Note: the PDK is modified. The flow below ran on ASAP7 with modified .lib files, in which the cells' delays, pin capacitances and power were randomly rescaled. The results are therefore not those of the original ASAP7. The other PDK files (.lef, .gds, wire RC) are unchanged.

$ cat src/rtl/avg_frame_tx.sv
// Buffers window averages from the sample averager in a small FIFO and sends each
// one as a 4-byte frame (header, then three data bytes MSB first) on a valid/ready byte stream.
module avg_frame_tx #(
   parameter int          DATA_OUT_WIDTH = 21,
   parameter int          FIFO_DEPTH     = 8,
   parameter logic [7:0]  HDR_BYTE       = 8'hA5
) (
   input  logic                            clk,
   input  logic                            rst,
   input  logic                            i_avg_valid,
   input  logic [DATA_OUT_WIDTH-1:0]       i_average,
   output logic [7:0]                      o_tx_data,
   output logic                            o_tx_valid,
   input  logic                            i_tx_ready,
   output logic [$clog2(FIFO_DEPTH):0]     o_fifo_count,
   output logic                            o_overflow,
   output logic                            o_busy
);

   localparam int AW = $clog2(FIFO_DEPTH);
   localparam int CW = AW + 1;
   localparam logic [CW-1:0] DEPTH_C = CW'(FIFO_DEPTH);

   typedef enum logic [2:0] {
      ST_IDLE,
      ST_HDR,
      ST_B2,
      ST_B1,
      ST_B0
   } state_t;

   state_t                    state, next_state;
   logic [DATA_OUT_WIDTH-1:0] mem [FIFO_DEPTH];
   logic [AW-1:0]             wr_ptr, rd_ptr;
   logic [CW-1:0]             fifo_count;
   logic [23:0]               frame_reg;
   logic [23:0]               head_ext;
   logic [7:0]                tx_data, next_data;
   logic                      tx_valid, next_valid;
   logic                      overflow;
   logic                      pop, push, handshake;

   assign handshake = tx_valid && i_tx_ready;
   // A pop in the same cycle frees a slot, so a full FIFO still accepts the write.
   assign push = i_avg_valid && ((fifo_count < DEPTH_C) || pop);

   always_comb begin
      head_ext                     = '0;
      head_ext[DATA_OUT_WIDTH-1:0] = mem[rd_ptr];
   end

   // NOTE: every signal driven here gets a default first, so no path can infer a latch.
   always_comb begin
      next_state = state;
      next_data  = tx_data;
      next_valid = tx_valid;
      pop        = 1'b0;
      case (state)
         ST_IDLE: begin
            next_valid = 1'b0;
            if (fifo_count != '0) begin
               pop        = 1'b1;
               next_state = ST_HDR;
               next_valid = 1'b1;
               next_data  = HDR_BYTE;
            end
         end
         ST_HDR: if (handshake) begin
            next_state = ST_B2;
            next_data  = frame_reg[23:16];
         end
         ST_B2: if (handshake) begin
            next_state = ST_B1;
            next_data  = frame_reg[15:8];
         end
         ST_B1: if (handshake) begin
            next_state = ST_B0;
            next_data  = frame_reg[7:0];
         end
         ST_B0: if (handshake) begin
            if (fifo_count != '0) begin
               pop        = 1'b1;
               next_state = ST_HDR;
               next_data  = HDR_BYTE;
            end else begin
               next_state = ST_IDLE;
               next_valid = 1'b0;
            end
         end
         default: begin
            next_state = ST_IDLE;
            next_valid = 1'b0;
         end
      endcase
   end

   // NOTE: sequential state uses non-blocking assignments so every register samples pre-edge values.
   always_ff @(posedge clk) begin
      if (rst) begin
         state      <= ST_IDLE;
         tx_data    <= '0;
         tx_valid   <= 1'b0;
         frame_reg  <= '0;
         wr_ptr     <= '0;
         rd_ptr     <= '0;
         fifo_count <= '0;
         overflow   <= 1'b0;
      end else begin
         state    <= next_state;
         tx_data  <= next_data;
         tx_valid <= next_valid;
         if (pop) begin
            frame_reg <= head_ext;
            rd_ptr    <= rd_ptr + AW'(1);
         end
         if (push)
            wr_ptr <= wr_ptr + AW'(1);
         if (push && !pop)
            fifo_count <= fifo_count + CW'(1);
         else if (pop && !push)
            fifo_count <= fifo_count - CW'(1);
         if (i_avg_valid && !push)
            overflow <= 1'b1;
      end
   end

   // NOTE: the storage array has no reset; pointers and count define which entries are valid.
   always_ff @(posedge clk) begin
      if (push)
         mem[wr_ptr] <= i_average;
   end

   assign o_tx_data    = tx_data;
   assign o_tx_valid   = tx_valid;
   assign o_fifo_count = fifo_count;
   assign o_overflow   = overflow;
   assign o_busy       = (state != ST_IDLE);

endmodule
$ cat config.mk
export PLATFORM = asap7
export DESIGN_NAME = avg_frame_tx
export DESIGN_NICKNAME = d
export VERILOG_FILES = /design/src/rtl/avg_frame_tx.sv
export SDC_FILE = /design/constraint.sdc
export NUM_CORES = 1
export LEC_CHECK = 0
export BUFFER_PORTS_ARGS = -buffer_cell BUFx2_ASAP7_75t_R
export CORE_MARGIN = 0.5
export CORE_UTILIZATION = 35
export CORNER = WC
export DETAILED_ROUTE_END_ITERATION = 10
export MAX_ROUTING_LAYER = M5
export PLACE_DENSITY_LB_ADDON = 0.3
export SLEW_MARGIN = 5
export SYNTH_ARGS = -nofsm -noshare
export SYNTH_HDL_FRONTEND = slang
export SYNTH_SLANG_ARGS = --single-unit
export WC_NLDM_LIB_FILES = /design/modified/asap7sc7p5t_AO_RVT_SS_nldm_211120.lib /design/modified/asap7sc7p5t_INVBUF_RVT_SS_nldm_220122.lib /design/modified/asap7sc7p5t_OA_RVT_SS_nldm_211120.lib /design/modified/asap7sc7p5t_SIMPLE_RVT_SS_nldm_211120.lib /design/modified/asap7sc7p5t_SEQ_RVT_SS_nldm_220123.lib
$ cat constraint.sdc
# times in ps, capacitances in fF
create_clock -name clk -period 932 [get_ports clk]
set_input_delay 0 -clock clk [delete_from_list [all_inputs] [get_ports clk]]
set_output_delay 0 -clock clk [all_outputs]
set_load 2 [all_outputs]
$ cat asap7_excerpts/config.mk
# From asap7/config.mk (excerpt)
# A value set with ?= is a default, which the design's own settings replace.
export DONT_USE_CELLS          = *x1p*_ASAP7* *xp*_ASAP7*
export DONT_USE_CELLS          += SDF* ICG*
export IO_PLACER_H             ?= M4
export IO_PLACER_V             ?= M5
export MIN_ROUTING_LAYER       ?= M2
export MIN_CLK_ROUTING_LAYER   ?= M4
export MAX_ROUTING_LAYER       ?= M7
$ cat asap7_excerpts/tech.lef
# From asap7/lef/asap7_tech_1x_201209.lef (excerpt)
LAYER M1
  TYPE ROUTING ;
  DIRECTION VERTICAL ;
  PITCH 0.036 ;
  WIDTH 0.018 ;
END M1
LAYER M2
  TYPE ROUTING ;
  DIRECTION HORIZONTAL ;
  WIDTH 0.018 ;
  PITCH 0.045 0.036 ;
END M2
LAYER M3
  TYPE ROUTING ;
  DIRECTION VERTICAL ;
  PITCH 0.036 ;
  WIDTH 0.018 ;
END M3
LAYER M4
  TYPE ROUTING ;
  DIRECTION HORIZONTAL ;
  PITCH 0.048 ;
  WIDTH 0.024 ;
END M4
LAYER M5
  TYPE ROUTING ;
  DIRECTION VERTICAL ;
  PITCH 0.048 ;
  WIDTH 0.024 ;
END M5
LAYER M6
  TYPE ROUTING ;
  DIRECTION HORIZONTAL ;
  PITCH 0.064 ;
  WIDTH 0.032 ;
END M6
LAYER M7
  TYPE ROUTING ;
  DIRECTION VERTICAL ;
  PITCH 0.064 ;
  WIDTH 0.032 ;
  TYPE ROUTING ;
  DIRECTION VERTICAL ;
END M7
# From asap7/lef/asap7sc7p5t_28_R_1x_220121a.lef (excerpt)
SITE asap7sc7p5t
  CLASS CORE ;
  SIZE 0.054 BY 0.270 ;
END asap7sc7p5t
$ cat asap7_excerpts/setRC.tcl
# From asap7/setRC.tcl (excerpt)
# Resistance in kohm and capacitance in fF, per um of wire. Final timing uses extracted values instead.
set_layer_rc -layer M2 -resistance 4.62311E-02 -capacitance 1.84542E-01
set_layer_rc -layer M3 -resistance 3.63251E-02 -capacitance 1.53955E-01
set_layer_rc -layer M4 -resistance 2.03083E-02 -capacitance 1.89434E-01
set_layer_rc -layer M5 -resistance 1.93005E-02 -capacitance 1.71593E-01
set_layer_rc -layer M6 -resistance 1.18619E-02 -capacitance 1.76146E-01
set_layer_rc -layer M7 -resistance 1.25311E-02 -capacitance 1.47030E-01
set_wire_rc -signal -resistance 3.23151E-02 -capacitance 1.73323E-01
set_wire_rc -clock -resistance 5.13971E-02 -capacitance 1.44549E-01
$ cat asap7_excerpts/modified/cells.lib
/* modified .lib (not the original values) */
/* Excerpt of the modified library that the flow read. It holds, for a selection of cell families,
   the type with the most total area after synthesis of run 1. It also covers part of the worst
   setup path after synthesis of run 1. Delay tables are given for some arcs of that path, cut to
   the rows and columns near its slews and loads. Where several tables fit an arc's edges, the
   slowest sets its delay; tables that set no delay on this path are left out. The other tables are
   samples, cut to their first index points. Units and nominal conditions, the same in each file,
   are given once. Other cells, attributes and tables are omitted. */
/* /design/modified/asap7sc7p5t_AO_RVT_SS_nldm_211120.lib (modified) */
library (asap7sc7p5t_AO_RVT_SS_nldm_211120) {
  delay_model : table_lookup;
  capacitive_load_unit (1,ff);
  leakage_power_unit : "1pW";
  time_unit : "1ps";
  voltage_unit : "1V";
  input_threshold_pct_fall : 50;
  input_threshold_pct_rise : 50;
  nom_voltage : 0.63;
  output_threshold_pct_fall : 50;
  output_threshold_pct_rise : 50;
  slew_lower_threshold_pct_fall : 10;
  slew_lower_threshold_pct_rise : 10;
  slew_upper_threshold_pct_fall : 90;
  slew_upper_threshold_pct_rise : 90;
  lu_table_template (delay_template_7x7_x1) {
    variable_1 : input_net_transition;
    variable_2 : total_output_net_capacitance;
  }
  power_lut_template (power_template_7x7_x1) {
    variable_1 : input_transition_time;
    variable_2 : total_output_net_capacitance;
  }
  cell (AO21x1_ASAP7_75t_R) {
    area : 0.08748;
    leakage_power () {
      value : 1994.46;
    }
    pin (Y) {
      direction : output;
      function : "(A1 * A2) + (B)";
      timing () {
        related_pin : "A1";
        timing_sense : positive_unate;
        timing_type : combinational;
        cell_rise (delay_template_7x7_x1) {
          index_1 ("40, 80");
          index_2 ("0.72, 1.44");
          values ( \
            "38.7553, 45.0075", \
            "46.4456, 52.7797" \
          );
        }
      }
      internal_power () {
        related_pin : "B";
        when : "(!A1 * !A2)";
        rise_power (power_template_7x7_x1) {
          index_1 ("5, 10");
          index_2 ("0.72, 1.44");
          values ( \
            "0.0660539, 0.0682208", \
            "0.0641406, 0.0663913" \
          );
        }
      }
    }
    pin (A1) {
      direction : input;
      capacitance : 0.617407;
      rise_capacitance : 0.617407;
      fall_capacitance : 0.608472;
    }
    pin (A2) {
      direction : input;
      capacitance : 0.633902;
      rise_capacitance : 0.633617;
      fall_capacitance : 0.633902;
    }
    pin (B) {
      direction : input;
      capacitance : 0.634969;
      rise_capacitance : 0.630409;
      fall_capacitance : 0.634969;
    }
  }
}
/* /design/modified/asap7sc7p5t_INVBUF_RVT_SS_nldm_220122.lib (modified) */
library (asap7sc7p5t_INVBUF_RVT_SS_nldm_211120) {
  lu_table_template (delay_template_7x7_x1) {
    variable_1 : input_net_transition;
    variable_2 : total_output_net_capacitance;
  }
  cell (BUFx2_ASAP7_75t_R) {
    area : 0.0729;
    leakage_power () {
      value : 2244.22;
    }
    pin (Y) {
      direction : output;
      function : "A";
    }
    pin (A) {
      direction : input;
      capacitance : 0.48624;
      rise_capacitance : 0.48624;
      fall_capacitance : 0.48612;
    }
  }
  cell (BUFx6f_ASAP7_75t_R) {
    area : 0.1458;
    pin (Y) {
      direction : output;
      function : "A";
      timing () {
        related_pin : "A";
        timing_sense : positive_unate;
        timing_type : combinational;
        cell_rise (delay_template_7x7_x1) {
          index_1 ("20, 40");
          index_2 ("2.88, 5.76");
          values ( \
            "31.8302, 36.4127", \
            "39.8687, 44.4222" \
          );
        }
      }
    }
    pin (A) {
      direction : input;
      capacitance : 1.07447;
      rise_capacitance : 1.07447;
      fall_capacitance : 1.0733;
    }
  }
  cell (INVx1_ASAP7_75t_R) {
    area : 0.04374;
    leakage_power () {
      value : 495.011;
    }
    pin (Y) {
      direction : output;
      function : "!A";
      timing () {
        related_pin : "A";
        timing_sense : negative_unate;
        timing_type : combinational;
        cell_fall (delay_template_7x7_x1) {
          index_1 ("10, 20, 40, 80, 160");
          index_2 ("0.72, 1.44");
          values ( \
            "16.4631, 22.099", \
            "21.8469, 28.3116", \
            "29.4592, 38.5949", \
            "39.7283, 52.898", \
            "53.7612, 71.9465" \
          );
        }
      }
    }
    pin (A) {
      direction : input;
      capacitance : 0.578766;
      rise_capacitance : 0.578766;
      fall_capacitance : 0.578112;
    }
  }
}
/* /design/modified/asap7sc7p5t_OA_RVT_SS_nldm_211120.lib (modified) */
library (asap7sc7p5t_OA_RVT_SS_nldm_211120) {
  lu_table_template (delay_template_7x7_x1) {
    variable_1 : input_net_transition;
    variable_2 : total_output_net_capacitance;
  }
  power_lut_template (power_template_7x7_x1) {
    variable_1 : input_transition_time;
    variable_2 : total_output_net_capacitance;
  }
  cell (OA211x2_ASAP7_75t_R) {
    area : 0.11664;
    leakage_power () {
      value : 1301.94;
    }
    pin (Y) {
      direction : output;
      function : "(A1 * B * C) + (A2 * B * C)";
      timing () {
        related_pin : "A2";
        timing_sense : positive_unate;
        timing_type : combinational;
        cell_rise (delay_template_7x7_x1) {
          index_1 ("10, 20, 40");
          index_2 ("1.44, 2.88");
          values ( \
            "45.9799, 53.6893", \
            "49.4338, 57.1387", \
            "56.9095, 64.5938" \
          );
        }
      }
      internal_power () {
        related_pin : "C";
        when : "(!A1 * A2 * B)";
        rise_power (power_template_7x7_x1) {
          index_1 ("5, 10, 20");
          index_2 ("1.44, 2.88, 5.76");
          values ( \
            "0.125457, 0.128745, 0.13342", \
            "0.124868, 0.128165, 0.132883", \
            "0.123829, 0.127388, 0.13204" \
          );
        }
      }
    }
    pin (A1) {
      direction : input;
      capacitance : 0.493245;
      rise_capacitance : 0.490559;
      fall_capacitance : 0.493245;
    }
    pin (A2) {
      direction : input;
      capacitance : 0.524729;
      rise_capacitance : 0.524729;
      fall_capacitance : 0.524239;
    }
    pin (B) {
      direction : input;
      capacitance : 0.397787;
      rise_capacitance : 0.397787;
      fall_capacitance : 0.392329;
    }
    pin (C) {
      direction : input;
      capacitance : 0.40892;
      rise_capacitance : 0.40892;
      fall_capacitance : 0.401413;
    }
  }
}
/* /design/modified/asap7sc7p5t_SIMPLE_RVT_SS_nldm_211120.lib (modified) */
library (asap7sc7p5t_SIMPLE_RVT_SS_nldm_211120) {
  lu_table_template (delay_template_7x7_x1) {
    variable_1 : input_net_transition;
    variable_2 : total_output_net_capacitance;
  }
  cell (AND3x1_ASAP7_75t_R) {
    area : 0.08748;
    leakage_power () {
      value : 995.148;
    }
    pin (Y) {
      direction : output;
      function : "(A * B * C)";
      timing () {
        related_pin : "A";
        timing_sense : positive_unate;
        timing_type : combinational;
        cell_rise (delay_template_7x7_x1) {
          index_1 ("5, 10");
          index_2 ("0.72, 1.44");
          values ( \
            "40.7774, 48.1954", \
            "42.3166, 49.6909" \
          );
        }
      }
    }
    pin (A) {
      direction : input;
      capacitance : 0.707782;
      rise_capacitance : 0.705689;
      fall_capacitance : 0.707782;
    }
    pin (B) {
      direction : input;
      capacitance : 0.659362;
      rise_capacitance : 0.659362;
      fall_capacitance : 0.647559;
    }
    pin (C) {
      direction : input;
      capacitance : 0.658342;
      rise_capacitance : 0.658342;
      fall_capacitance : 0.64426;
    }
  }
  cell (FAx1_ASAP7_75t_R) {
    area : 0.20412;
    leakage_power () {
      value : 3017.77;
    }
    pin (CON) {
      direction : output;
      function : "(!A * !B) + (!A * !CI) + (!B * !CI)";
      timing () {
        related_pin : "CI";
        timing_sense : negative_unate;
        timing_type : combinational;
        when : "(!A * B)";
        cell_rise (delay_template_7x7_x1) {
          index_1 ("20, 40");
          index_2 ("0.72, 1.44, 2.88");
          values ( \
            "48.9797, 63.551, 92.095", \
            "58.3833, 72.737, 101.571" \
          );
        }
      }
    }
    pin (SN) {
      direction : output;
      function : "(A * B * !CI) + (A * !B * CI) + (!A * B * CI) + (!A * !B * !CI)";
    }
    pin (A) {
      direction : input;
      capacitance : 1.66461;
      rise_capacitance : 1.66461;
      fall_capacitance : 1.66134;
    }
    pin (B) {
      direction : input;
      capacitance : 1.82137;
      rise_capacitance : 1.82036;
      fall_capacitance : 1.82137;
    }
    pin (CI) {
      direction : input;
      capacitance : 1.38214;
      rise_capacitance : 1.37758;
      fall_capacitance : 1.38214;
    }
  }
  cell (NAND2x1_ASAP7_75t_R) {
    area : 0.08748;
    leakage_power () {
      value : 897.512;
    }
    pin (Y) {
      direction : output;
      function : "(!A) + (!B)";
      timing () {
        related_pin : "B";
        timing_sense : negative_unate;
        timing_type : combinational;
        cell_rise (delay_template_7x7_x1) {
          index_1 ("40, 80");
          index_2 ("0.72, 1.44");
          values ( \
            "43.9004, 55.8366", \
            "58.4689, 74.6932" \
          );
        }
      }
    }
    pin (A) {
      direction : input;
      capacitance : 1.10988;
      rise_capacitance : 1.10988;
      fall_capacitance : 1.0709;
    }
    pin (B) {
      direction : input;
      capacitance : 1.10933;
      rise_capacitance : 1.10922;
      fall_capacitance : 1.10933;
    }
  }
  cell (NOR2x1_ASAP7_75t_R) {
    area : 0.08748;
    leakage_power () {
      value : 811.518;
    }
    pin (Y) {
      direction : output;
      function : "(!A * !B)";
      timing () {
        related_pin : "A";
        timing_sense : negative_unate;
        timing_type : combinational;
        cell_rise (delay_template_7x7_x1) {
          index_1 ("5, 10, 20");
          index_2 ("0.72, 1.44");
          values ( \
            "22.3115, 29.7517", \
            "24.9229, 32.4182", \
            "29.4435, 36.9949" \
          );
        }
      }
    }
    pin (A) {
      direction : input;
      capacitance : 0.968411;
      rise_capacitance : 0.940485;
      fall_capacitance : 0.968411;
    }
    pin (B) {
      direction : input;
      capacitance : 0.984324;
      rise_capacitance : 0.984324;
      fall_capacitance : 0.982549;
    }
  }
  cell (OR3x1_ASAP7_75t_R) {
    area : 0.08748;
    leakage_power () {
      value : 865.253;
    }
    pin (Y) {
      direction : output;
      function : "(A) + (B) + (C)";
    }
    pin (A) {
      direction : input;
      capacitance : 0.571146;
      rise_capacitance : 0.571146;
      fall_capacitance : 0.570377;
    }
    pin (B) {
      direction : input;
      capacitance : 0.531339;
      rise_capacitance : 0.524481;
      fall_capacitance : 0.531339;
    }
    pin (C) {
      direction : input;
      capacitance : 0.531881;
      rise_capacitance : 0.52259;
      fall_capacitance : 0.531881;
    }
  }
  cell (OR4x1_ASAP7_75t_R) {
    area : 0.10206;
    pin (Y) {
      direction : output;
      function : "(A) + (B) + (C) + (D)";
      timing () {
        related_pin : "B";
        timing_sense : positive_unate;
        timing_type : combinational;
        cell_fall (delay_template_7x7_x1) {
          index_1 ("40, 80, 160");
          index_2 ("0.72, 1.44, 2.88, 5.76");
          values ( \
            "98.8039, 109.156, 125.741, 153.193", \
            "111.61, 122.207, 138.967, 166.455", \
            "130.433, 141.282, 158.754, 187.278" \
          );
        }
      }
    }
    pin (A) {
      direction : input;
      capacitance : 0.576148;
      rise_capacitance : 0.576148;
      fall_capacitance : 0.573217;
    }
    pin (B) {
      direction : input;
      capacitance : 0.530275;
      rise_capacitance : 0.52362;
      fall_capacitance : 0.530275;
    }
    pin (C) {
      direction : input;
      capacitance : 0.526087;
      rise_capacitance : 0.517865;
      fall_capacitance : 0.526087;
    }
    pin (D) {
      direction : input;
      capacitance : 0.545944;
      rise_capacitance : 0.535903;
      fall_capacitance : 0.545944;
    }
  }
  cell (XNOR2x2_ASAP7_75t_R) {
    area : 0.16038;
    leakage_power () {
      value : 3935.95;
    }
    pin (Y) {
      direction : output;
      function : "(A * B) + (!A * !B)";
      timing () {
        related_pin : "A";
        timing_sense : positive_unate;
        timing_type : combinational;
        when : "B";
        cell_rise (delay_template_7x7_x1) {
          index_1 ("5, 10, 20");
          index_2 ("1.44, 2.88, 5.76");
          values ( \
            "48.6611, 57.6415, 73.1581", \
            "50.6806, 59.6642, 75.1823", \
            "54.6608, 63.6279, 79.1509" \
          );
        }
      }
    }
    pin (A) {
      direction : input;
      capacitance : 1.01045;
      rise_capacitance : 1.00954;
      fall_capacitance : 1.01045;
    }
    pin (B) {
      direction : input;
      capacitance : 0.961846;
      rise_capacitance : 0.961846;
      fall_capacitance : 0.866486;
    }
  }
}
/* /design/modified/asap7sc7p5t_SEQ_RVT_SS_nldm_220123.lib (modified) */
library (asap7sc7p5t_SEQ_RVT_SS_nldm_220123) {
  lu_table_template (delay_template_7x7) {
    variable_1 : input_net_transition;
    variable_2 : total_output_net_capacitance;
  }
  power_lut_template (passive_power_template_7x1) {
    variable_1 : input_transition_time;
  }
  cell (DFFHQNx1_ASAP7_75t_R) {
    area : 0.2916;
    leakage_power () {
      value : 2014.87;
    }
    pin (QN) {
      direction : output;
      function : "IQN";
      timing () {
        related_pin : "CLK";
        timing_sense : non_unate;
        timing_type : rising_edge;
        cell_fall (delay_template_7x7) {
          index_1 ("5, 10");
          index_2 ("1.44, 2.88, 5.76");
          values ( \
            "95.7919, 112.008, 135.618", \
            "98.0345, 114.267, 137.883" \
          );
        }
      }
    }
    pin (CLK) {
      direction : input;
      capacitance : 0.607428;
      rise_capacitance : 0.607331;
      fall_capacitance : 0.607428;
      internal_power () {
        when : "(!D * !QN)";
        fall_power (passive_power_template_7x1) {
          index_1 ("5, 10");
          values ( \
            "0.460328, 0.458183" \
          );
        }
      }
    }
    pin (D) {
      direction : input;
      capacitance : 0.713627;
      rise_capacitance : 0.713627;
      fall_capacitance : 0.705374;
    }
    ff (IQN,IQNN) {
      clocked_on : "CLK";
      next_state : "!D";
    }
  }
}
# results with the modified .lib
== Cells and area after synthesis of run 1, for the excerpt's cell types ==
{| class="wikitable"
|+ Cells by type
! cell !! count !! area (um^2)
|-
| DFFHQNx1 || 212 || 61.819
|-
| AO21x1 || 147 || 12.860
|-
| OA211x2 || 89 || 10.381
|-
| NAND2x1 || 92 || 8.048
|-
| BUFx2 || 103 || 7.509
|-
| OR3x1 || 70 || 6.124
|-
| INVx1 || 131 || 5.730
|-
| AND3x1 || 37 || 3.237
|-
| OR4x1 || 31 || 3.164
|-
| NOR2x1 || 23 || 2.012
|-
| BUFx6f || 3 || 0.437
|-
| XNOR2x2 || 2 || 0.321
|-
| FAx1 || 1 || 0.204
|-
| other types (18) || 249 || 28.081
|-
| all cells || 1190 || 149.926
|}

== Slew, load and delay along the worst setup path after synthesis of run 1 ==
OpenSTA, ideal clock, no wires.

* Kind: reg-to-reg
* Launch clock arrival: 0.0 ps

{| class="wikitable"
|+ Arcs
! cell !! arc !! transitions !! slew at the input (ps) !! load (fF) !! arc delay (ps)
|-
| DFFHQNx1 || CLK to QN || rise to fall || 0.0 || 4.98 || 127.0
|-
| NAND2x2 || A to Y || fall to rise || 92.3 || 5.57 || 111.0
|-
| OR2x2 || A to Y || rise to rise || 128.2 || 1.07 || 96.3
|-
| BUFx6f || A to Y || rise to rise || 32.0 || 4.46 || 39.1
|-
| OA211x2 || A2 to Y || rise to rise || 21.2 || 2.33 || 54.7
|-
| INVx1 || A to Y || rise to fall || 35.8 || 1.38 || 35.7
|-
| FAx1 || CI to CON || fall to rise || 37.2 || 1.10 || 64.7
|-
| INVx1 || A to Y || rise to fall || 121.2 || 0.53 || 42.8
|-
| OR4x1 || B to Y || fall to fall || 49.4 || 1.77 || 116.1
|-
| NAND2x1 || B to Y || fall to rise || 55.6 || 0.62 || 47.6
|-
| AO21x1 || A1 to Y || rise to rise || 52.0 || 0.71 || 41.0
|}

* Arrival: 775.9 ps
* Required time: 894.8 ps
* Setup slack: 118.9 ps

# results with the modified .lib
==> impl_metrics.csv, run 1 <==
group,metric,value,unit
run_status,status,"complete, no violations",
place,place_congestion,0.5909,
timing,setup-tns-final,0,ps
timing,relSlewSlack,0.1299,
detailed_routing,drtIter0Drc,204,
finish,final_common_cell,"DFFHQNx1",
clocking,clkTransAtPathRegs,32,ps
critical_path,path_depth,9,
detailed_routing,num_vias,11180,
power_and_ir_drop,power.density,5154,mW/mm^2
critical_path,max_stage_delay,146,ps
clocking,cts_htree_levels,1,
finish,n_antenna_cell,0,
global_routing,gr-total-overflow,0,
floorplanning,coreArea,423.3,um^2
floorplanning,ios,40,
floorplanning,die_w,21.70,um
finish,seq_area,61.91,um^2
detailed_routing,drc,0,
place,dpl.hpwl,2.018,mm
global_routing,grt_first_pass_wirelength,5.421,mm
power_and_ir_drop,leakage,1638,nW
detailed_routing,vias_per_cell,7.556,
finish,n_fill_cell,2045,
finish,drive_above_1_share,0.3225,
critical_path,cp-endpoint,"o_fifo_count[1]",
timing,grt_setup_unrepaired,"no",
clocking,root_buffer,"BUFx4",
floorplanning,die_height,21.70,um
critical_path,critPathArrivalTime,1031,ps
finish,multiInputGateArea,72.17,um^2
critical_path,worstSetupPathType,"flop to flop",
global_routing,grt_usage,0.1164,
synthesis,yosys.area.top_type,"DFFHQNx1",
finish,syn2layout_area_growth,11.39,%
critical_path,crit_buf_inv,2,
synthesis,synth_top_area_frac,0.4123,
timing,finalHoldViolCount,0,
synthesis,avgSynthCellArea,0.1260,um^2
timing,min_period,865.8,ps
floorplanning,num_rows,76,
floorplanning,die_area,470.7,um^2
clocking,cts.sinks,212,
synthesis,yosysUniqueCellTypes,31,
finish,largest_reg_flops,168,
run,drv_cap,0,
critical_path,r2r_end,"o_fifo_count[1]",
place,dp_slack,117.1,ps
clocking,cts-buffers-inserted,31,
timing,final-max-slew-violation-count,0,
synthesis,ys_top_cells_by_area,"DFFHQNx1, AO21x1, OA211x2",
synthesis,synth_nets,1216,
finish,nets,1329,
clocking,clk_latency,193,ps
min_path,min_path_type,"primary input to flop",
critical_path,cp_common_cell,"OA211x2",
place,post_dp_cell_area,150.1,um^2
critical_path,crit_family,"compound AO/OA/AOI/OAI gates",
timing,fin_hold_ws,11.37,ps
detailed_routing,wl_per_cell,2.420,um
critical_path,crit_chain,"AND4x1, OR2x2, OA211x2, INVx1, FAx1, OA211x2, AO21x1, AOI211x1, BUFx2",
timing,finalSetupViolCount,0,
critical_path,end_kind,"flop",
detailed_routing,detail-route-antenna-nets,0,
power_and_ir_drop,ir_drop,2.328,mV
synthesis,seq_area_frac_synth,0.4123,
timing,fin_crit_sh,0.9290,
synthesis,synth_cells,1190,
global_routing,grt_max_degree,49,
critical_path,r2r-start,"o_fifo_count[3]",
place,numPortBuffers,39,
critical_path,startpoint,"o_fifo_count[3]",
clocking,cts_buffer_depth,3,
detailed_routing,wl,3.579,mm
floorplanning,initial_core_util,0.3542,
synthesis,netlist_area,149.9,um^2
synthesis,ys.warnings.count,1,
critical_path,start_kind,"flop",
detailed_routing,firstDrtPassIters,4,
finish,layout.cells.non_filler,1479,
timing,fmax,1.155,GHz
place,dp_cells,1283,
critical_path,r2r_slack,66,ps
synthesis,ys_seq_elements,212,
finish,layout_common_cells,"DFFHQNx1, BUFx2, AO21x1",
timing,worstMarginPinSlew,278.4,ps
finish,fin_area,167.0,um^2
clocking,cts_setup_buffers,0,
critical_path,crit_slowest_cell,"DFFHQNx1",
clocking,cts_tree,"built",
global_routing,grt_pass1_vias,9832,
timing,setup_slack,66.17,ps
critical_path,reg2reg_depth,9,
critical_path,cp_max_fo,8,
critical_path,crit_required,1097,ps
timing,finalClockSkew,16.45,ps
==> metrics by stage <==
stage          utilization  total power [W]
2_1_floorplan            -        0.0006270
3_3_place_gp        0.3545        0.0006622
3_5_place_dp        0.3545        0.0006635
4_1_cts             0.3926        0.0008566
5_1_grt             0.3945        0.0008908
6_report            0.3945        0.0008608
==> logic make-up after synthesis <==
kind of cell,share of synthesized area
and+or+nand+nor,0.1861
buffers and inverters,0.1064
adders and majority gates,0.001361
AOI/OAI and AO/OA,0.2905
xor gates and xnor gates,0.003306
DFF,0.4123
==> synth_stat cells (all sizes together) <==
cell type / count
OA211: 89
INV: 132
AND4: 28
AOI211: 2
AOI21: 88
OAI21: 4
BUF: 126
FA: 1
NOR3: 1
OR3: 70
NAND2: 95
OR4: 31
AO21: 147
OA21: 51
OA22: 3
DFFHQN: 212
AO32: 22
AOI221: 5
XNOR2: 3
OR2: 1
AND3: 37
AND2: 17
NOR2: 25
==> tightest hold or removal path: stages <==
cell and delay (ps):
BUFx2 29, BUFx2 35, BUFx2 35, BUFx2 34, BUFx2 48, AO21x1 46
==> power breakdown <==
part	switching [W]	leakage (nW)	total (W)	internal, W
registers	0.0000445	393	0.000355	0.000310
clock network	0.0000938	130	0.000186	0.0000920
logic	0.000166	1120	0.000320	0.000152
==> metal layers <==
| metal | GRT usage | up-vias | wire (um) | share of wire |
|---|---|---|---|---|
| M7 | - | - | 0 | 0 |
| M2 | 0.2328 | 6192 | 1558 | 0.44 |
| M4 | 0.01850 | 66 | 298 | 0.083 |
| M1 | - | 4341 | - | - |
| M5 | 0.01199 | 0 | 60 | 0.017 |
| M3 | 0.1731 | 577 | 1662 | 0.46 |
| M6 | - | 0 | 0 | 0 |
==> what timing repair did <==
action,4_1_cts,5_1_grt
gates resized for setup,0,0
hold buffers,130,7
hold endpoints to repair,195,16
==> worst min-delay path by stage <==
stage / depth (start not counted) / end / startpoint
after global placement: 2 / mem[0][12] / i_average[12]
after CTS: 6 / mem[0][16] / i_average[16]
after floorplan: 2 / wr_ptr[2] / rst
after global routing: 6 / mem[0][2] / i_average[2]
final: 6 / mem[4][6] / i_average[6]
after detailed placement: 2 / mem[0][12] / i_average[12]
==> layout make-up <==
type                            count  area share
Sequential cell                   212      0.3707
Clock inverter                     20    0.006111
Inverter                          132     0.03527
Timing Repair Buffer              206     0.09543
Multi-Input combinational cell    720      0.4322
Tap cell                          152     0.02654
Clock buffer                       37     0.03379
Power figures use the tool's default switching activity.
==> run 2, diff against run 1 <==
CTS_CLUSTER_DIAMETER = 50   (was unset)
clock period = 1071 ps   (was 932 ps; I/O delays follow)
# results with the modified .lib
==> run 2 against run 1 <==
Clock skew grew 0.97 ps; critical path type unchanged; core utilization is 0.27 points lower; worst setup slack improved by 130 ps.
==> impl_metrics.csv, run 2 (synthesized netlist as in run 1, its figures left out) <==
group,metric,value,unit
critical_path,crit_family,"buffers and inverters",
finish,layout_common_cells,"DFFHQNx1, BUFx2, INVx1, AO21x1, NAND2x1",
floorplanning,die_area,470.7,um^2
timing,setup-tns-final,0,ps
timing,fin_hold_ws,8.108,ps
global_routing,grt_pass1_vias,9802,
timing,fmax,1.138,GHz
timing,worstMarginPinSlew,271.9,ps
detailed_routing,vias_per_cell,7.595,
critical_path,crit_buf_inv,3,
place,numPortBuffers,39,
detailed_routing,firstDrtPassIters,6,
timing,relSlewSlack,0.1504,
clocking,cts_setup_buffers,0,
floorplanning,die_height,21.70,um
run_status,status,"complete, no violations",
critical_path,max_stage_delay,234,ps
clocking,root_buffer,"BUFx4",
place,place_congestion,0.5845,
global_routing,grt_max_degree,62,
critical_path,r2r_slack,193,ps
detailed_routing,wl_per_cell,2.465,um
min_path,hold_end,"mem[4][16]",
detailed_routing,drc,0,
floorplanning,ios,40,
finish,fin_util,0.3919,
critical_path,crit_slowest_cell,"DFFHQNx3",
power_and_ir_drop,ir_drop,1.991,mV
power_and_ir_drop,power.density,4466,mW/mm^2
finish,syn2layout_area_growth,10.64,%
critical_path,end_kind,"flop",
timing,grt_setup_unrepaired,"no",
clocking,cts-buffers-inserted,31,
critical_path,critPathArrivalTime,1035,ps
critical_path,cp_max_fo,34,
finish,n_antenna_cell,0,
finish,nets,1319,
floorplanning,num_rows,76,
clocking,cts_buffer_depth,3,
clocking,cts_htree_levels,1,
clocking,cts_tree,"built",
critical_path,crit_required,1228,ps
finish,largest_reg_flops,168,
clocking,cts.repair.resized,0,
critical_path,start_kind,"flop",
clocking,clkTransAtPathRegs,30,ps
place,dpl.hpwl,2.043,mm
timing,finalHoldViolCount,0,
critical_path,r2r_end,"mem[2][3]",
critical_path,r2r-start,"wr_ptr[1]",
floorplanning,initial_core_util,0.3542,
timing,min_period,878.5,ps
timing,finalSetupViolCount,0,
floorplanning,die_w,21.70,um
run,drv_cap,0,
global_routing,grt_first_pass_wirelength,5.434,mm
timing,fin_crit_sh,0.8202,
global_routing,grt_usage,0.1167,
place,post_dp_cell_area,150.0,um^2
detailed_routing,drtIter0Drc,170,
critical_path,worstSetupPathType,"flop to flop",
finish,final_common_cell,"DFFHQNx1",
finish,layout.cells.non_filler,1465,
critical_path,reg2reg_depth,6,
timing,finalClockSkew,17.42,ps
detailed_routing,detail-route-antenna-nets,0,
finish,n_fill_cell,2088,
detailed_routing,wl,3.611,mm
min_path,min_from,"i_average[16]",
finish,drive_above_1_share,0.3107,
critical_path,startpoint,"wr_ptr[1]",
min_path,min_path_type,"primary input to flop",
clocking,clk_latency,192,ps
timing,final-max-slew-violation-count,0,
place,dp_cells,1282,
power_and_ir_drop,leakage,1624,nW
detailed_routing,num_vias,11130,
finish,fin_area,165.9,um^2
clocking,cts.sinks,212,
global_routing,gr-total-overflow,0,
floorplanning,coreArea,423.3,um^2
critical_path,crit_chain,"INVx1, AND4x1, BUFx3, AND2x2, AO21x1, BUFx2",
min_path,min_path_cells,6,
==> run 2: changes by cell type in the layout (fill, tap and decap cells not counted) <==
cell    previous run  this run
INVx2              7         5
BUFx6f             8         9
INVx3              4         2
BUFx3             23        21
BUFx2            181       166
INVx1            140       146
==> run 2: tightest hold or removal path: stages <==
cell,delay (ps)
BUFx2,28
BUFx2,33
BUFx2,33
BUFx2,34
BUFx2,50
AO21x1,47
==> run 2: report_power, final <==
part | leakage (nW) | total (W) | internal [W] | switching [W]
Sequential | 393 | 0.000311 | 0.000270 | 0.0000402
Combinational | 1110 | 0.000274 | 0.000132 | 0.000141
Clock | 122 | 0.000156 | 0.0000756 | 0.0000806
Total | 1620 | 0.000741 | 0.000477 | 0.000262
==> run 2: how the worst max path moves through the flow <==
| stage | to | slack (ps) | depth (start not counted) |
|---|---|---|---|
| floorplan | o_fifo_count[2] | 258 | 10 |
| global placement | o_fifo_count[2] | 251 | 9 |
| CTS | mem[2][3] | 206 | 6 |
| detailed placement | mem[2][1] | 249 | 5 |
| global route | o_fifo_count[1] | 172 | 9 |
| finish | mem[2][3] | 193 | 6 |
==> run 2: metal layers <==
layer	vias to the layer above	wire length, um	track usage
M4	51	296	0.01809
M3	546	1639	0.1709
M2	6213	1622	0.2380
M7	-	0	-
M5	0	53	0.01148
M1	4317	-	-
M6	0	0	-
==> run 2: what timing repair did <==
action                                  4_1_cts  5_1_grt
hold endpoints to repair                    198       23
endpoints found under the setup margin        0        0
hold buffers                                119        9
==> run 2: layout make-up <==
type,instances,area (um^2),area share
clock buffers,31,5.205,0.03138
clock inverters,22,1.021,0.006153
inverters,132,5.890,0.03551
multi-input cells,720,72.17,0.4351
flip-flops and latches,212,61.91,0.3732
well taps,152,4.432,0.02672
repair buffers,196,15.25,0.09194
==> run 2: metrics by stage <==
stage	setup WS (ps)	total power (W)
6_report	192.5	0.0007408
5_1_grt	172.0	0.0007668
4_1_cts	205.9	0.0007372
3_5_place_dp	248.9	0.0005763
3_3_place_gp	250.6	0.0005751
2_1_floorplan	257.9	0.0005458
==> run 3, diff against run 2 <==
clock period = 740 ps   (was 1071 ps; I/O delays follow)
# results with the modified .lib
==> run 3 against run 2 <==
Sequential power grew 43%; largest cell class unchanged; combinational power increased by 51%; largest power group unchanged; clock power rose by 51%; worst hold slack better by 1.4 ps.
==> impl_metrics.csv, run 3 (synthesized netlist as in run 1, its figures left out) <==
group,metric,value,unit
global_routing,gr-total-overflow,0,
finish,n_antenna_cell,0,
critical_path,worstSetupPathType,"flop to flop",
finish,multiInputGateArea,72.17,um^2
critical_path,crit_required,880,ps
clocking,cts.sinks,212,
place,numPortBuffers,39,
min_path,min_path_type,"primary input to flop",
critical_path,crit_slowest_cell,"FAx1",
power_and_ir_drop,p_sw,0.0003870,W
detailed_routing,num_vias,11340,
clocking,cts_buffer_depth,3,
floorplanning,coreArea,423.3,um^2
finish,largest_reg_flops,168,
floorplanning,die_height,21.70,um
power_and_ir_drop,switching_share,0.3537,
run,drv_cap,0,
detailed_routing,firstDrtPassIters,4,
finish,seq_area,61.91,um^2
clocking,clkTransAtPathRegs,28,ps
timing,relSlewSlack,0.2021,
power_and_ir_drop,leakage,1691,nW
timing,finalSetupViolCount,0,
detailed_routing,drtIter0Drc,211,
critical_path,max_stage_delay,136,ps
detailed_routing,wl_per_cell,2.491,um
timing,fin_hold_ws,9.462,ps
global_routing,grt_max_degree,61,
finish,final_common_cell,"DFFHQNx1",
finish,n_fill_cell,2076,
clocking,clk_latency,176,ps
floorplanning,die_area,470.7,um^2
timing,fmax,1.424,GHz
power_and_ir_drop,pwr-share-comb,0.377,
finish,drive_above_1_share,0.3223,
floorplanning,initial_core_util,0.3542,
timing,finalClockSkew,16.16,ps
power_and_ir_drop,ir_drop,2.930,mV
detailed_routing,detail-route-antenna-nets,0,
global_routing,grt_usage,0.1205,
critical_path,crit_chain,"NAND2x2, OR2x2, OA211x2, INVx2, FAx1, OA211x2, AO21x1, AOI211x1",
place,dpl.hpwl,2.169,mm
detailed_routing,wl,3.687,mm
clocking,root_buffer,"BUFx4",
finish,nets,1336,
critical_path,start_kind,"flop",
place,dp_cells,1309,
timing,worstMarginPinSlew,255.3,ps
place,place_congestion,0.5975,
detailed_routing,drc,0,
floorplanning,num_rows,76,
critical_path,end_kind,"flop",
floorplanning,ios,40,
power_and_ir_drop,power.density,6522,mW/mm^2
clocking,cts_htree_levels,2,
power_and_ir_drop,p_int,0.0007054,W
timing,finalHoldViolCount,0,
global_routing,grt_first_pass_wirelength,5.574,mm
global_routing,grt_pass1_vias,10030,
detailed_routing,vias_per_cell,7.660,
finish,layout.cells.non_filler,1480,
critical_path,cp_max_fo,3,
timing,final-max-slew-violation-count,0,
run_status,status,"complete, no violations",
power_and_ir_drop,pwr-share-clk,0.215,
power_and_ir_drop,p_seq_frac,0.408,
timing,fin_crit_sh,0.9492,
timing,min_period,702.4,ps
clocking,cts_tree,"built",
floorplanning,die_w,21.70,um
critical_path,cp_common_cell,"OA211x2",
critical_path,critPathArrivalTime,842,ps
finish,layout_common_cells,"DFFHQNx1, BUFx2, AO21x1",
finish,syn2layout_area_growth,11.88,%
clocking,cts-buffers-inserted,34,
timing,setup-tns-final,0,ps
run 3: cell types whose count changed in the layout (fill, tap and decap cells not counted):
cell,delta
INVx4,+2
INVx1,-5
INVx3,+1
BUFx2,-12
BUFx6f,+1
BUFx3,+25
BUFx4,+2
BUFx8,+1
run 3: final timing paths:
path	from	slack [ps]	cells after the start	to
worst min-delay path	rst	9	6	rd_ptr[1]
worst max register to register	state[0]	38	8	o_fifo_count[1]
worst max-delay path	state[0]	38	8	o_fifo_count[1]
worst min register to register	o_tx_data[7]	121	1	o_tx_data[7]
run 3: per-stage QoR:
step | total power [W] | setup slack [ps] | area [um^2] | util
floorplan | 0.0007894 | -53.97 | 149.9 | -
CTS | 0.001092 | 17.49 | 167.6 | 0.3959
detailed placement | 0.0008485 | 54.52 | 152.6 | 0.3605
finish | 0.001094 | 37.60 | 167.7 | 0.3963
global placement | 0.0008463 | 53.81 | 152.6 | 0.3605
global route | 0.001130 | -0.7629 | 167.7 | 0.3963
run 3: power groups by stage:
stage | logic (W) | registers, W | clock network [W]
after global placement | 0.000390 | 0.000456 | 0
after floorplan | 0.000340 | 0.000449 | 0
final | 0.000413 | 0.000446 | 0.000235
after CTS | 0.000408 | 0.000446 | 0.000237
after detailed placement | 0.000392 | 0.000457 | 0
after global routing | 0.000432 | 0.000450 | 0.000247
run 3: timing repair:
| action | in CTS | in global routing |
|---|---|---|
| setup buffers | 0 | 1 |
| endpoints found under the setup margin | 0 | 1 |
| gates resized for setup | 0 | 0 |
| hold buffers | 115 | 2 |
| hold endpoints to repair | 195 | 2 |
run 3: final cells by class:
| class | count | share of cell area |
|---|---|---|
| multi-input combinational | 720 | 0.4302 |
| sequential | 212 | 0.3691 |
| timing repair buffer | 210 | 0.09961 |
| inverter | 132 | 0.03529 |
| clock buffer | 34 | 0.03329 |
| tap | 152 | 0.02642 |
| clock inverter | 20 | 0.006084 |
run 3: routing by layer:
| metal | wire (um) | global-route usage |
|---|---|---|
| M7 | 0 | - |
| M4 | 298 | 0.01948 |
| M2 | 1606 | 0.2390 |
| M3 | 1716 | 0.1788 |
| M5 | 65 | 0.01494 |
| M6 | 0 | - |
run 3: worst max-delay path, delay by kind of cell (launching register included):
kind / cells / cell delay [ps]
buffers and inverters: 1 / 30
and+or+nand+nor: 2 / 133
adders and majority gates: 1 / 136
DFF: 1 / 121
AOI/OAI and AO/OA: 4 / 246
